`src/rtl/pwm_dt_pkg.sv`:
```
// Shared types and default widths for the PWM dead-time stage.
package pwm_dt_pkg;

  localparam int unsigned CHNL_NUM_DEF = 4;
  localparam int unsigned DT_WIDTH_DEF = 8;

  typedef enum logic [2:0] {
    ST_OFF     = 3'd0,
    ST_LOW     = 3'd1,
    ST_DT_RISE = 3'd2,
    ST_HIGH    = 3'd3,
    ST_DT_FALL = 3'd4
  } dt_state_e;

  // True while a channel sits in either dead-time window.
  function automatic logic is_dt_state(input dt_state_e s);
    return (s == ST_DT_RISE) || (s == ST_DT_FALL);
  endfunction

endpackage

```
`src/rtl/pwm_dt_chnl.sv`:
```
// One channel: complementary H/L FSM with a programmable dead-time down-counter.
module pwm_dt_chnl
  import pwm_dt_pkg::*;
#(
  parameter int unsigned DT_WIDTH = DT_WIDTH_DEF
) (
  input  logic                clk_i,
  input  logic                rst_i,
  input  logic                force_off_i,
  input  logic                pwm_i,
  input  logic [DT_WIDTH-1:0] dt_rise_i,
  input  logic [DT_WIDTH-1:0] dt_fall_i,
  output logic                pwm_h_o,
  output logic                pwm_l_o,
  output logic                dt_active_o
);

  dt_state_e           state_q, state_d;
  logic [DT_WIDTH-1:0] cnt_q, cnt_d;
  logic                from_high_q, from_high_d;
  logic                h_q, h_d;
  logic                l_q, l_d;
  logic                dta_q, dta_d;

  always_ff @(posedge clk_i) begin
    if (rst_i) begin
      state_q     <= ST_OFF;
      cnt_q       <= '0;
      from_high_q <= 1'b0;
      h_q         <= 1'b0;
      l_q         <= 1'b0;
      dta_q       <= 1'b0;
    end else begin
      state_q     <= state_d;
      cnt_q       <= cnt_d;
      from_high_q <= from_high_d;
      h_q         <= h_d;
      l_q         <= l_d;
      dta_q       <= dta_d;
    end
  end

  // Next state; a zero dead time switches H/L directly in a single edge.
  always_comb begin
    state_d     = state_q;
    cnt_d       = cnt_q;
    from_high_d = from_high_q;
    case (state_q)
      ST_OFF: begin
        state_d     = ST_DT_FALL;
        cnt_d       = dt_fall_i;
        from_high_d = 1'b0;
      end
      ST_LOW: begin
        if (pwm_i) begin
          if (dt_rise_i == '0) begin
            state_d = ST_HIGH;
            cnt_d   = '0;
          end else begin
            state_d = ST_DT_RISE;
            cnt_d   = dt_rise_i;
          end
        end
      end
      ST_DT_RISE: begin
        if (!pwm_i) begin
          state_d = ST_LOW;
          cnt_d   = '0;
        end else if (cnt_q != '0) begin
          cnt_d = cnt_q - DT_WIDTH'(1);
        end else begin
          state_d = ST_HIGH;
        end
      end
      ST_HIGH: begin
        if (!pwm_i) begin
          if (dt_fall_i == '0) begin
            state_d = ST_LOW;
            cnt_d   = '0;
          end else begin
            state_d     = ST_DT_FALL;
            cnt_d       = dt_fall_i;
            from_high_d = 1'b1;
          end
        end
      end
      ST_DT_FALL: begin
        // Returning to HIGH is only safe when L was never driven since HIGH.
        if (pwm_i && from_high_q) begin
          state_d = ST_HIGH;
          cnt_d   = '0;
        end else if (cnt_q != '0) begin
          cnt_d = cnt_q - DT_WIDTH'(1);
        end else begin
          state_d = ST_LOW;
        end
      end
      default: begin
        state_d = ST_OFF;
        cnt_d   = '0;
      end
    endcase
    if (force_off_i) begin
      state_d     = ST_OFF;
      cnt_d       = '0;
      from_high_d = 1'b0;
    end
    h_d   = (state_d == ST_HIGH);
    l_d   = (state_d == ST_LOW);
    dta_d = is_dt_state(state_d);
  end

  assign pwm_h_o     = h_q;
  assign pwm_l_o     = l_q;
  assign dt_active_o = dta_q;

  a_no_overlap: assert property (@(posedge clk_i) !(h_q && l_q));
  a_dt_flag:    assert property (@(posedge clk_i) dta_q == is_dt_state(state_q));

endmodule

```
`src/rtl/pwm_deadtime.sv`:
```
// Complementary dead-time stage for CHNL_NUM PWM channels.
// Optional brake/fault path enabled by defining PWM_DT_BRAKE_EN.
module pwm_deadtime
  import pwm_dt_pkg::*;
#(
  parameter int unsigned CHNL_NUM = CHNL_NUM_DEF,
  parameter int unsigned DT_WIDTH = DT_WIDTH_DEF
) (
  input  logic                clk_i,
  input  logic                rst_i,
  input  logic                en_i,
  input  logic [DT_WIDTH-1:0] dt_rise_i,
  input  logic [DT_WIDTH-1:0] dt_fall_i,
  input  logic [CHNL_NUM-1:0] pwm_i,
`ifdef PWM_DT_BRAKE_EN
  input  logic                brake_i,
  input  logic                brake_clr_i,
  output logic                fault_o,
`endif
  output logic [CHNL_NUM-1:0] pwm_h_o,
  output logic [CHNL_NUM-1:0] pwm_l_o,
  output logic [CHNL_NUM-1:0] dt_active_o
);

  logic force_off;

`ifdef PWM_DT_BRAKE_EN
  logic fault_q, fault_d;

  // Sticky fault: brake sets it and wins over a simultaneous clear.
  always_comb begin
    fault_d = fault_q;
    if (brake_i) begin
      fault_d = 1'b1;
    end else if (brake_clr_i) begin
      fault_d = 1'b0;
    end
  end

  always_ff @(posedge clk_i) begin
    if (rst_i) begin
      fault_q <= 1'b0;
    end else begin
      fault_q <= fault_d;
    end
  end

  assign fault_o   = fault_q;
  assign force_off = !en_i || brake_i || fault_q;
`else
  assign force_off = !en_i;
`endif

  for (genvar g = 0; g < int'(CHNL_NUM); g++) begin : g_chnl
    pwm_dt_chnl #(
      .DT_WIDTH (DT_WIDTH)
    ) u_chnl (
      .clk_i       (clk_i),
      .rst_i       (rst_i),
      .force_off_i (force_off),
      .pwm_i       (pwm_i[g]),
      .dt_rise_i   (dt_rise_i),
      .dt_fall_i   (dt_fall_i),
      .pwm_h_o     (pwm_h_o[g]),
      .pwm_l_o     (pwm_l_o[g]),
      .dt_active_o (dt_active_o[g])
    );
  end

endmodule
```
`config.mk`:
```
export PLATFORM = ihp-sg13g2
export DESIGN_NAME = pwm_deadtime
export DESIGN_NICKNAME = d
export VERILOG_FILES = /design/src/rtl/pwm_dt_pkg.sv /design/src/rtl/pwm_dt_chnl.sv /design/src/rtl/pwm_deadtime.sv
export SDC_FILE = /design/constraint.sdc
export NUM_CORES = 1
export LEC_CHECK = 0
export BUFFER_PORTS_ARGS = -buffer_cell sg13g2_buf_2
export CORE_MARGIN = 22
export CORE_UTILIZATION = 60
export CTS_BUF_LIST = sg13g2_buf_8
export CTS_CLUSTER_DIAMETER = 150
export DETAILED_ROUTE_END_ITERATION = 8
export MAX_ROUTING_LAYER = Metal4
export PLACE_DENSITY = 0.86
export SKIP_LAST_GASP = 1
export SYNTH_ARGS = -nofsm -noshare
export SYNTH_HDL_FRONTEND = slang
export SYNTH_SLANG_ARGS = --single-unit
```
`constraint.sdc`:
```
create_clock -name clk_i -period 1.3 [get_ports clk_i]
set_input_delay 0.13 -clock clk_i [delete_from_list [all_inputs] [get_ports clk_i]]
set_output_delay 0.13 -clock clk_i [all_outputs]
set_load 0.01 [all_outputs]
```
Yosys cells after proc, flatten, opt, wreduce, memory -nomap -nowiden
Index checks and enable logic that the tools add are counted.
Storage, ports and cells
  input bits: 23
  word-level logic and storage cells: 173
  flip-flop bits (word level): 60
  output and inout bits: 12
Operators by class
  equality and inequality tests: 44
  multiplexer cells: 69
  reduce and logical (&&, ||, !) cells: 31
  bitwise operators: 1
  add/subtract/negate cells: 4
Operator list (number)
  two-way mux 8 bit: 22
  one-hot mux 8 bit (5 select lines): 4
  two-way mux 3 bit: 29
  one-hot mux 3 bit (5 select lines): 4
  equality test 3 x 2 -> 1 bit, second input constant: 16
  nonzero test 8 bit: 4
  subtractor 8 x 1 -> 8 bit, second input constant: 4
  equality test 3 x 1 -> 1 bit, second input constant: 8
  equality test 3 bit, second input constant: 8
  inequality test 2 bit, second input constant: 12
  zero test 8 bit: 2
  zero test 3 bit: 4
  AND reduction 3 bit: 4
  one-hot mux 1 bit (2 select lines): 4
  AND reduction 2 bit: 4
  nonzero test 2 bit: 4
  two-way mux 1 bit: 6
  logical AND 1 bit: 4
  logical OR 1 bit: 4
  OR reduction 2 bit: 1
  NOT 1 bit: 1

Longest topological paths before layout
Gate-level depths: netlist (run 1).
  depth in word-level cells: 7
  depth in mapped cells: 8
  gate-level depth less buffers: 5

By module
A second synthesis (run 1) with hierarchy kept.
Unflattened totals
  cells, all modules: 589
  area total of the unflattened synthesis: 8222.1 µm²
By module, submodules not included
  pwm_dt_chnl: times used 4, cells each 147, sequential area each 734.8 µm², area an instance 2053.7 µm²
  pwm_deadtime: times used 1, cells each 1, sequential area each 0.0 µm², area an instance 7.3 µm²

Worst setup path after synthesis (run 1)
Ideal clock, no wire load.
  kind: register to register
  start: register g_chnl[1].u_chnl.cnt_q[0]
  end: register g_chnl[1].u_chnl.dta_q
  library setup time: 119 ps
  path buffers: 2
  setup slack: 150 ps
  cell stages (with the launch flop): 8
  arrival: 1031 ps
  data required time: 1181 ps
  clock period less this slack: 1150 ps
  path through: dfrbpq_1 > buf_8 > or4_1 > buf_4 > or4_1 > nor4_2 > nor4_2 > a21o_1
Between the ends
  cells in the longest elaborated chain, start to end: 7
  elaborated cells between the ends (all ways): 10
  those cells by class: eq/ne: 2; mux: 6; reduce/logical: 2
Ends and longest elaborated chain
  start: declaration: line pwm_dt_chnl.sv:19  | logic [DT_WIDTH-1:0] cnt_q, cnt_d;
  start signal: assignment: line pwm_dt_chnl.sv:35  | cnt_q <= cnt_d;
  nonzero test 8 bit *: line pwm_dt_chnl.sv:69, pwm_dt_chnl.sv:92
  two-way mux 3 bit (on tied branches): line pwm_dt_chnl.sv:92, pwm_dt_chnl.sv:69
  two-way mux 3 bit (on tied branches): line pwm_dt_chnl.sv:89, pwm_dt_chnl.sv:66
  one-hot mux 3 bit (5 select lines) *: line pwm_dt_chnl.sv:48  | case (state_q)
  two-way mux 3 bit *: line pwm_dt_chnl.sv:103  | if (force_off_i) begin
  equality test 3 x 2 -> 1 bit / equality test 3 bit (equally long branches): line pwm_dt_pkg.sv:17  | return (s == ST_DT_RISE) || (s == ST_DT_FALL);
  logical OR 1 bit *: line pwm_dt_pkg.sv:17
  end signal: assignment: line pwm_dt_chnl.sv:39  | dta_q <= dta_d;
  end: declaration: line pwm_dt_chnl.sv:23  | logic dta_q, dta_d;
Every way passes the cells marked *; elsewhere a longest branch is shown, timed or not.
A chain may end at the register's enable or synchronous reset.

Worst setup path after layout (run 1)
  start: register g_chnl[2].u_chnl.cnt_q[3]
  end: register g_chnl[2].u_chnl.dta_q
Between the ends
  cells in the longest elaborated chain, start to end: 7
  elaborated cells between the ends (all ways): 10
  those cells by class: eq/ne: 2; mux: 6; reduce/logical: 2
Ends and longest elaborated chain (line)
  start: declaration: pwm_dt_chnl.sv:19
  start signal: assignment: pwm_dt_chnl.sv:35
  nonzero test 8 bit *: pwm_dt_chnl.sv:69, pwm_dt_chnl.sv:92
  two-way mux 3 bit (on tied branches): pwm_dt_chnl.sv:92, pwm_dt_chnl.sv:69
  two-way mux 3 bit (on tied branches): pwm_dt_chnl.sv:89, pwm_dt_chnl.sv:66
  one-hot mux 3 bit (5 select lines) *: pwm_dt_chnl.sv:48
  two-way mux 3 bit *: pwm_dt_chnl.sv:103
  equality test 3 x 2 -> 1 bit / equality test 3 bit (equally long branches): pwm_dt_pkg.sv:17
  logical OR 1 bit *: pwm_dt_pkg.sv:17
  end signal: assignment: pwm_dt_chnl.sv:39
  end: declaration: pwm_dt_chnl.sv:23
Marks and branches as above.

==> flow_summary_export.csv, run 1 <==
group,metric,value,unit
finish,final_nets,734,
clocking,cts-root-buf,"buf_8",
grt,antenna_found_initial,0,
power,power.density,528,nW/um2
grt,grt-ovfl-total,0,
placement,gp_congestion,0.609,
finish,area_growth_syn_to_layout,12.6,%
detailed_routing,postRouteAntennaNets,0,
detailed_routing,first_pass_iters,4,
die,num_tap_cells,0,
outcome,violations,"fanout limit",
timing,drv_fanout,1,
worst_hold_path,hold_class,"primary input to register",
worst_setup_path,path_cells,"or4_1 > or3_1 > or4_1 > and3_2 > a21o_1",
worst_setup_path,r2r_setup_slack,0.06,ns
clocking,cts_tree,"done",
detailed_routing,metal2_length,8.89,mm
detailed_routing,num_vias,4684,
placement,hpwl,13.1,mm
detailed_routing,vias_per_cell,6.57,
clocking,cts_num_sinks,60,
detailed_routing,wl_metal3,6.58,mm
finish,fill_cells,665,
clocking,clk_pin_slew,0.03,ns
worst_setup_path,cp_top_family,"simple AND/OR/NAND/NOR gates",
worst_setup_path,arrival,1.35,ns
detailed_routing,wirelength,16.9,mm
placement,place_inst,689,
die,initial_core_util,0.613,
yosys,ys_types,37,
detailed_routing,wl_metal4,1.38,mm
clocking,hold_buffers,0,
timing,rsz0062_at_grt,"false",
die,die_area,25500,um2
die,row_count,30,
yosys,synth_cells,599,
timing,fin_ws,0.0588,ns
worst_setup_path,crit_path_end_kind,"register",
die,core_area,13100,um2
yosys,ys_seq_elements,60,
clocking,numCtsBuffers,17,
worst_setup_path,crit_top_cell,"or4_1",
worst_setup_path,critical_path_peak_fanout,5,
finish,finalNonFillerCells,713,
finish,multi_input_area,4370,um2
timing,min_period,1.24,ns
timing,hold_violations,0,
worst_setup_path,slowest_delay,0.27,ns
worst_setup_path,cp_data_required_time,1.41,ns
grt,grt_usage,0.125,
timing,whs,0.165,ns
yosys,avgSynthCellArea,13.4,um2
power,p_total,0.00476,W
worst_setup_path,crit_type,"register to register",
finish,regArea,2940,um2
detailed_routing,drc,0,
grt,grt_pass1_wl,26.7,mm
power,peakVddDrop,8800,uV
detailed_routing,routedWlPerCell,23.6,um
worst_setup_path,critPathLaunchType,"register",
worst_setup_path,crit_buf_inv,0,
timing,slew_headroom,0.874,
timing,finalSetupViolations,0,
clocking,clockBufferDepth,2,
finish,n_antenna_cell,0,
timing,fin_crit_sh,0.955,
die,fp.dieH,160,um
timing,tns,0,ns
outcome,status,"finished with violations",
placement,pre_cts_slack,0.0440,ns
power,leakagePower,294,nW
timing,slew_viol_final,0,
yosys,netlist_area,8010,um2
die,die_w,160,um
die,boundaryPins,35,
job,drv_cap,0,
timing,max_slew.worst_pin.slew,0.315,ns
timing,fmax,806,MHz
yosys,synth-seq-area-share,0.367,
grt,grt_pass1_vias,4364,
clocking,htree_levels,4,
detailed_routing,drt_iter0_drc,368,
timing,skew,0.00956,ns
finish,drive_gt1_frac,0.0982,
yosys,synth_warnings,1,
worst_setup_path,crit_slowest_cell,"or4_1",
clocking,clock_latency,0.23,ns
placement,port_buffers,34,
grt,grt_max_degree,17,
-- report_power, final --
part	switching (W)	internal [W]
combinational	0.000377	0.000235
sequential	0.0000548	0.00260
clock	0.000538	0.000957
-- cell families (layout without fill, tap and decap cells) --
group,after synthesis,in the layout,share of synthesized area
flip-flops,60,60,0.367
multiplexers,4,4,0.00906
buffers and inverters,78,133,0.0863
other,1,60,0.000906
AO/OA/AOI/OAI,161,161,0.194
XOR/XNOR,7,7,0.0127
AND/OR/NAND/NOR,288,288,0.330
-- state kept, by name (all words and copies together), names as in the netlist --
name / flops
g_chnl.u_chnl.dt_active_o: 4
g_chnl.u_chnl.state_q: 12
g_chnl.u_chnl.pwm_l_o: 4
g_chnl.u_chnl.cnt_q: 32
g_chnl.u_chnl.from_high_q: 4
g_chnl.u_chnl.pwm_h_o: 4
-- placed cells by master, fill, tap and decap left out, drive strengths merged, types with 23 or more instances in the layout --
cell and instances:
nor2b 23, tiehi 60, and2 23, a21oi 61, dfrbpq 60, o21ai 62
inv 25, a22oi 29, nor2 64, nand2 39, nor3 66, buf 108
-- per-stage QoR --
stage / utilization / cell area, um2
2_1_floorplan: - / 8440
3_3_place_gp: 0.656 / 8570
3_5_place_dp: 0.656 / 8570
4_1_cts: 0.688 / 8990
5_1_grt: 0.690 / 9020
6_report: 0.690 / 9020
-- path summary, 6_finish.rpt --
kind / startpoint / endpoint / cells past startpoint
min: pwm_i[1] / g_chnl[1].u_chnl.state_q[1]$_SDFF_PP0_ / 3
max reg2reg: g_chnl[2].u_chnl.cnt_q[3]$_SDFFE_PP0P_ / g_chnl[2].u_chnl.dt_active_o$_SDFF_PP0_ / 5
min reg2reg: g_chnl[0].u_chnl.cnt_q[6]$_SDFFE_PP0P_ / g_chnl[0].u_chnl.cnt_q[6]$_SDFFE_PP0P_ / 2
max: g_chnl[2].u_chnl.cnt_q[3]$_SDFFE_PP0P_ / g_chnl[2].u_chnl.dt_active_o$_SDFF_PP0_ / 5
-- worst register-to-register path, stage by stage, from the launching register on --
cell,delay (ns)
dfrbpq_1,0.20
or4_1,0.27
or3_1,0.21
or4_1,0.20
and3_2,0.12
a21o_1,0.12
-- area by class of cell --
cell class                 instances  area share
multi-input combinational        460       0.485
sequential                        60       0.326
timing repair buffer              91      0.0813
tie                               60      0.0483
clock buffer                      17      0.0445
inverter                          21      0.0127
clock inverter                     4     0.00241
-- cells in the mapped netlist (all sizes together) --
cell | number | area (um2)
a21o | 6 | 78.0
a21oi | 61 | 553
a221oi | 3 | 43.5
a22oi | 29 | 315
and2 | 23 | 209
and3 | 4 | 50.8
and4 | 1 | 14.5
buf | 57 | 577
dfrbpq | 60 | 2940
inv | 21 | 114
mux2 | 4 | 72.6
nand2 | 39 | 287
nand2b | 10 | 90.7
nand3 | 11 | 99.8
nand3b | 11 | 140
nand4 | 4 | 43.5
nor2 | 64 | 468
nor2b | 23 | 209
nor3 | 66 | 628
nor4 | 16 | 218
o21ai | 62 | 562
or2 | 7 | 65.3
or3 | 3 | 38.1
or4 | 6 | 87.1
tiehi | 1 | 7.26
xnor2 | 4 | 58.1
xor2 | 3 | 43.5
-- timing repair --
item	4_1_cts	5_1_grt
setup endpoints to repair	0	5
hold endpoints to repair	0	0
gates resized for setup	0	2
setup buffers	0	3
-- metal layers --
metal   vias up  GRT usage  part of all wire
Metal1     2310          -                 -
Metal3      240      0.123              0.39
Metal4        0    0.00533             0.082
Metal2     2134      0.246              0.53
Metal5        -          -                 0
No activity file was read; power rests on OpenSTA's default activity.
==> inputs of run 2 (changes only) <==
- CORE_UTILIZATION: 60 -> 44
- PLACE_DENSITY: 0.86 -> 0.64
==> run 2 against run 1 <==
Against the previous run:
- the run still ends with fanout limit unresolved
- cell count up 1.4%
- non-clock buffer count grew 10
- sequential share of layout area is 0.40 points lower
- cell area rose by 1.2%
- largest cell class unchanged
==> flow_summary_export.csv, run 2 (synthesis results as in run 1) <==
group,metric,value,unit
power,leakagePower,570,nW
timing,min_period,1.23,ns
timing,skew,0.00865,ns
placement,hpwl,13.2,mm
clocking,clockBufferDepth,2,
worst_setup_path,crit_buf_inv,0,
worst_setup_path,crit_end,"g_chnl[2].u_chnl.dt_active_o$_SDFF_PP0_",
detailed_routing,vias_per_cell,6.33,
worst_setup_path,critical_path_peak_fanout,5,
die,row_count,35,
detailed_routing,postRouteAntennaNets,0,
clocking,numCtsBuffers,17,
worst_setup_path,arrival,1.35,ns
grt,grt-ovfl-total,0,
placement,port_buffers,34,
worst_setup_path,r2r_setup_slack,0.07,ns
clocking,cts-root-buf,"buf_8",
worst_setup_path,crit_slowest_cell,"or4_1",
detailed_routing,num_vias,4576,
finish,area_growth_syn_to_layout,14.0,%
detailed_routing,wl_metal3,7.12,mm
detailed_routing,routedWlPerCell,23.4,um
worst_setup_path,cp.depth,5,
worst_setup_path,critPathLaunchType,"register",
die,boundaryPins,35,
finish,final_cell_area,9130,um2
worst_setup_path,crit_path_end_kind,"register",
power,peakVddDrop,9600,uV
worst_setup_path,timing.rr.end,"g_chnl[2].u_chnl.dt_active_o$_SDFF_PP0_",
worst_setup_path,critPathLaunch,"g_chnl[2].u_chnl.cnt_q[0]$_SDFFE_PP0P_",
finish,final_nets,744,
placement,dpl_cell_area,8670,um2
grt,grt_pass1_vias,4506,
placement,gp_congestion,0.580,
timing,finalSetupViolations,0,
finish,final_cell_mix,"nor2_1 (63), nor3_1 (62), o21ai_1 (62)",
finish,final_common_cell,"nor2_1",
timing,max_slew.worst_pin.slew,0.300,ns
worst_setup_path,cp_top_family,"simple AND/OR/NAND/NOR gates",
die,die_w,179,um
clocking,cts_num_sinks,60,
finish,fill_cells,1097,
timing,hold_violations,0,
finish,n_antenna_cell,0,
timing,fmax,814,MHz
clocking,cts_tree,"done",
clocking,hold_buffers,0,
timing,rsz0062_at_grt,"false",
die,num_tap_cells,0,
clocking,clk_pin_slew,0.03,ns
timing,slew_headroom,0.880,
worst_setup_path,rr_worst_depth,5,
timing,drv_fanout,1,
worst_setup_path,r2r-start,"g_chnl[2].u_chnl.cnt_q[0]$_SDFFE_PP0P_",
grt,grt_pass1_wl,27.1,mm
finish,largest_registers,"g_chnl.u_chnl.cnt_q (32), g_chnl.u_chnl.state_q (12)",
clocking,htree_levels,4,
detailed_routing,first_pass_iters,4,
grt,grt_usage,0.103,
clocking,clock_latency,0.23,ns
detailed_routing,drc,0,
die,initial_core_util,0.451,
die,die_area,32000,um2
grt,antenna_found_initial,0,
detailed_routing,wl_metal4,883,um
finish,top_register,"g_chnl.u_chnl.cnt_q",
detailed_routing,metal2_length,8.92,mm
outcome,violations,"fanout limit",
timing,slew_viol_final,0,
power,power.density,525,nW/um2
worst_setup_path,cp_data_required_time,1.42,ns
job,drv_cap,0,
timing,fin_crit_sh,0.945,
die,core_area,17800,um2
worst_setup_path,crit_top_cell,"or4_1",
detailed_routing,wirelength,16.9,mm
detailed_routing,drt_iter0_drc,211,
worst_setup_path,path_cells,"or4_1 > or3_1 > or4_1 > and3_2 > a21o_1",
die,fp.dieH,179,um
outcome,status,"finished with violations",
grt,grt_max_degree,17,
timing,tns,0,ns
worst_setup_path,slowest_delay,0.29,ns
finish,drive_gt1_frac,0.104,
finish,largest_register_ffs,32,
worst_hold_path,hold_class,"primary input to register",
worst_setup_path,crit_type,"register to register",
## run 2: worst register-to-register path, stage by stage (launching register included)
cell and delay (ns):
dfrbpq_1 0.20, or4_1 0.29, or3_1 0.20, or4_1 0.19, and3_2 0.12, a21o_1 0.11
## run 2: worst min-delay path by stage
stage                                                 from                                        end  slack [ns]  cells after the start
detailed placement  g_chnl[0].u_chnl.cnt_q[6]$_SDFFE_PP0P_     g_chnl[0].u_chnl.cnt_q[6]$_SDFFE_PP0P_        0.29                      2
finish                                                en_i  g_chnl[1].u_chnl.from_high_q$_SDFFE_PP0P_        0.17                      3
floorplan           g_chnl[0].u_chnl.cnt_q[6]$_SDFFE_PP0P_     g_chnl[0].u_chnl.cnt_q[6]$_SDFFE_PP0P_        0.27                      2
global route                                          en_i  g_chnl[1].u_chnl.from_high_q$_SDFFE_PP0P_        0.16                      3
global placement    g_chnl[0].u_chnl.cnt_q[7]$_SDFFE_PP0P_     g_chnl[0].u_chnl.cnt_q[7]$_SDFFE_PP0P_        0.29                      2
CTS                                               pwm_i[1]     g_chnl[1].u_chnl.state_q[1]$_SDFF_PP0_        0.15                      3
## run 2: stage by stage
stage               cells  hold slack [ns]  setup WS [ns]   util  total power [W]
floorplan             658            0.272          0.150      -          0.00312
global placement      699            0.294         0.0454  0.488          0.00326
detailed placement    699            0.293         0.0452  0.488          0.00328
CTS                   720            0.146         0.0867  0.512          0.00482
global route          723            0.157        0.00149  0.514          0.00498
finish                723            0.167         0.0709  0.514          0.00479
## run 2: power by group
part	switching (W)	internal (W)
Sequential	0.0000521	0.00260
Combinational	0.000377	0.000244
Clock	0.000560	0.000958
Total	0.000989	0.00380
## run 2: final cells by class
class	instances	area (um2)	area share
clock buffer	17	401	0.0439
timing repair buffer	101	831	0.0910
inverter	21	114	0.0125
multi-input combinational	460	4390	0.481
sequential	60	2940	0.322
tie	60	435	0.0477
clock inverter	4	21.8	0.00238
## run 2: timing repair
| item | in CTS | in global routing |
|---|---|---|
| endpoints found under the hold margin | 0 | 0 |
| gates resized for setup | 0 | 2 |
| endpoints found under the setup margin | 0 | 7 |
| setup buffers | 0 | 3 |
## run 2: routing by layer
metal / share of wire / vias to the layer above / global-route usage
Metal1: - / 2327 / -
Metal2: 0.53 / 2084 / 0.193
Metal3: 0.42 / 165 / 0.110
Metal4: 0.052 / 0 / 0.00419
Metal5: 0 / - / -
==> inputs of run 3 (changes only) <==
- clock period: 1.3 -> 1.52 ns (I/O delays scaled with it)
==> run 3 against run 2 <==
Against the previous run:
- the run still ends with fanout limit unresolved
- critical path depth stayed put
- die area stayed put
- cell area is 2.7% lower
- setup slack better by 0.21 ns
- combinational power is 20% lower
- total power is 15% lower
- clock power is 15% lower
- register-to-register slack better by 0.21 ns
- cell count is 3.9% lower
- critical path type unchanged
- largest power group unchanged
==> flow_summary_export.csv, run 3 (synthesis results as in run 1) <==
group,metric,value,unit
outcome,status,"finished with violations",
outcome,violations,"fanout limit",
finish,final_nets,716,
die,fp.dieH,179,um
clocking,ctsResizeCount,0,
placement,gp_congestion,0.578,
power,p_int,0.00324,W
detailed_routing,first_pass_iters,4,
detailed_routing,postRouteAntennaNets,0,
detailed_routing,wl_metal3,7.02,mm
finish,n_antenna_cell,0,
worst_setup_path,timing.rr.end,"g_chnl[2].u_chnl.dt_active_o$_SDFF_PP0_",
grt,grt_pass1_wl,26.6,mm
grt,grt_max_degree,17,
clocking,cts_setup_buffers,0,
finish,final_cell_mix,"nor2_1 (63), nor3_1 (62), o21ai_1 (62)",
power,power.share.switching,0.203,
detailed_routing,wirelength,16.4,mm
finish,regArea,2940,um2
timing,fmax,807,MHz
detailed_routing,vias_per_cell,6.34,
timing,slew_viol_final,0,
die,core_area,17800,um2
placement,port_buffers,34,
grt,grt-ovfl-total,0,
timing,hold_violations,0,
clocking,clockBufferDepth,2,
timing,finalSetupViolations,0,
finish,final_common_cell,"nor2_1",
worst_setup_path,crit_type,"register to register",
placement,place_inst,674,
power,combPwrFrac,0.123,
worst_setup_path,critical_path_peak_fanout,5,
power,peakVddDrop,3150,uV
power,power.density,457,nW/um2
timing,tns,0,ns
placement,hpwl,12.8,mm
clocking,cts-root-buf,"buf_8",
clocking,hold_buffers,0,
timing,fin_crit_sh,0.815,
clocking,clk_pin_slew,0.03,ns
timing,skew,0.00320,ns
power,leakagePower,586,nW
worst_setup_path,critPathLaunchType,"register",
grt,antenna_found_initial,0,
finish,area_growth_syn_to_layout,10.9,%
die,boundaryPins,35,
clocking,cts_tree,"done",
clocking,cts_num_sinks,60,
worst_setup_path,arrival,1.35,ns
grt,grt_usage,0.101,
timing,rsz0062_at_grt,"false",
detailed_routing,routedWlPerCell,23.6,um
detailed_routing,num_vias,4403,
worst_hold_path,hold_class,"primary input to register",
timing,whs,0.158,ns
detailed_routing,drc,0,
worst_setup_path,critPathLaunch,"g_chnl[2].u_chnl.cnt_q[0]$_SDFFE_PP0P_",
job,drv_cap,0,
power,clockPowerShare,0.318,
power,power.switching,0.000827,W
timing,slew_headroom,0.826,
grt,grt_pass1_vias,4358,
clocking,clock_latency,0.23,ns
worst_setup_path,crit_path_end_kind,"register",
die,initial_core_util,0.451,
finish,utilization,0.500,
worst_setup_path,r2r-start,"g_chnl[2].u_chnl.cnt_q[0]$_SDFFE_PP0P_",
worst_setup_path,cp_data_required_time,1.63,ns
die,die_w,179,um
power,power_frac_seq,0.559,
finish,fill_cells,1086,
finish,largest_registers,"g_chnl.u_chnl.cnt_q (32), g_chnl.u_chnl.state_q (12)",
die,die_area,32000,um2
finish,top_register,"g_chnl.u_chnl.cnt_q",
timing,min_period,1.24,ns
finish,multi_input_area,4370,um2
clocking,numCtsBuffers,17,
worst_setup_path,rr_worst_depth,5,
detailed_routing,wl_metal4,822,um
power,p_total,0.00406,W
die,num_tap_cells,0,
die,row_count,35,
detailed_routing,drt_iter0_drc,260,
finish,largest_register_ffs,32,
worst_setup_path,r2r_setup_slack,0.28,ns
finish,drive_gt1_frac,0.101,
timing,drv_fanout,1,
worst_setup_path,crit_end,"g_chnl[2].u_chnl.dt_active_o$_SDFF_PP0_",
finish,finalNonFillerCells,695,
detailed_routing,metal2_length,8.58,mm
clocking,htree_levels,4,
timing,max_slew.worst_pin.slew,0.437,ns
[run 3: cell types whose count changed in the layout (fill, tap and decap cells not counted)]
cell	change
buf_1	-25
nor4_1	+1
buf_4	-1
nor2b_2	-1
nor4_2	-1
nor2b_1	+1
buf_8	-1
buf_2	-1
[run 3: layout make-up]
type | instances | share of cell area
Sequential cell | 60 | 0.331
Clock buffer | 17 | 0.0451
Multi-Input combinational cell | 460 | 0.492
Clock inverter | 4 | 0.00245
Timing Repair Buffer | 73 | 0.0678
Tie cell | 60 | 0.0490
Inverter | 21 | 0.0129
[run 3: layer usage]
layer / track usage / share of wire / vias up
Metal2: 0.190 / 0.52 / 2001
Metal5: - / 0 / -
Metal1: - / - / 2263
Metal4: 0.00246 / 0.050 / 0
Metal3: 0.108 / 0.43 / 139
[run 3: stage by stage]
stage / setup slack [ns] / instance area [um2]
final: 0.281 / 8890
after global routing: 0.167 / 8890
after CTS: 0.279 / 8890
after detailed placement: 0.245 / 8470
after global placement: 0.280 / 8470
after floorplan: 0.370 / 8440
[run 3: worst min path at each step]
| stage | from | to | cells past startpoint |
|---|---|---|---|
| floorplan | g_chnl[0].u_chnl.cnt_q[6]$_SDFFE_PP0P_ | g_chnl[0].u_chnl.cnt_q[6]$_SDFFE_PP0P_ | 2 |
| global placement | g_chnl[0].u_chnl.cnt_q[7]$_SDFFE_PP0P_ | g_chnl[0].u_chnl.cnt_q[7]$_SDFFE_PP0P_ | 2 |
| detailed placement | g_chnl[0].u_chnl.cnt_q[7]$_SDFFE_PP0P_ | g_chnl[0].u_chnl.cnt_q[7]$_SDFFE_PP0P_ | 2 |
| CTS | pwm_i[1] | g_chnl[1].u_chnl.state_q[1]$_SDFF_PP0_ | 3 |
| global route | pwm_i[1] | g_chnl[1].u_chnl.state_q[1]$_SDFF_PP0_ | 3 |
| finish | pwm_i[1] | g_chnl[1].u_chnl.state_q[1]$_SDFF_PP0_ | 3 |
[run 3: critical path: stages (launching register included)]
cell,delay (ns)
dfrbpq_1,0.21
or4_1,0.28
nor4_1,0.29
nand3b_1,0.14
a21oi_1,0.09
a21o_1,0.12
[run 3: power groups by stage]
stage	logic, W	clock network, W	registers (W)
after floorplan	0.000400	0	0.00227
after global placement	0.000482	0	0.00229
after detailed placement	0.000490	0	0.00229
after CTS	0.000494	0.00132	0.00227
after global routing	0.000562	0.00140	0.00228
final	0.000499	0.00129	0.00227
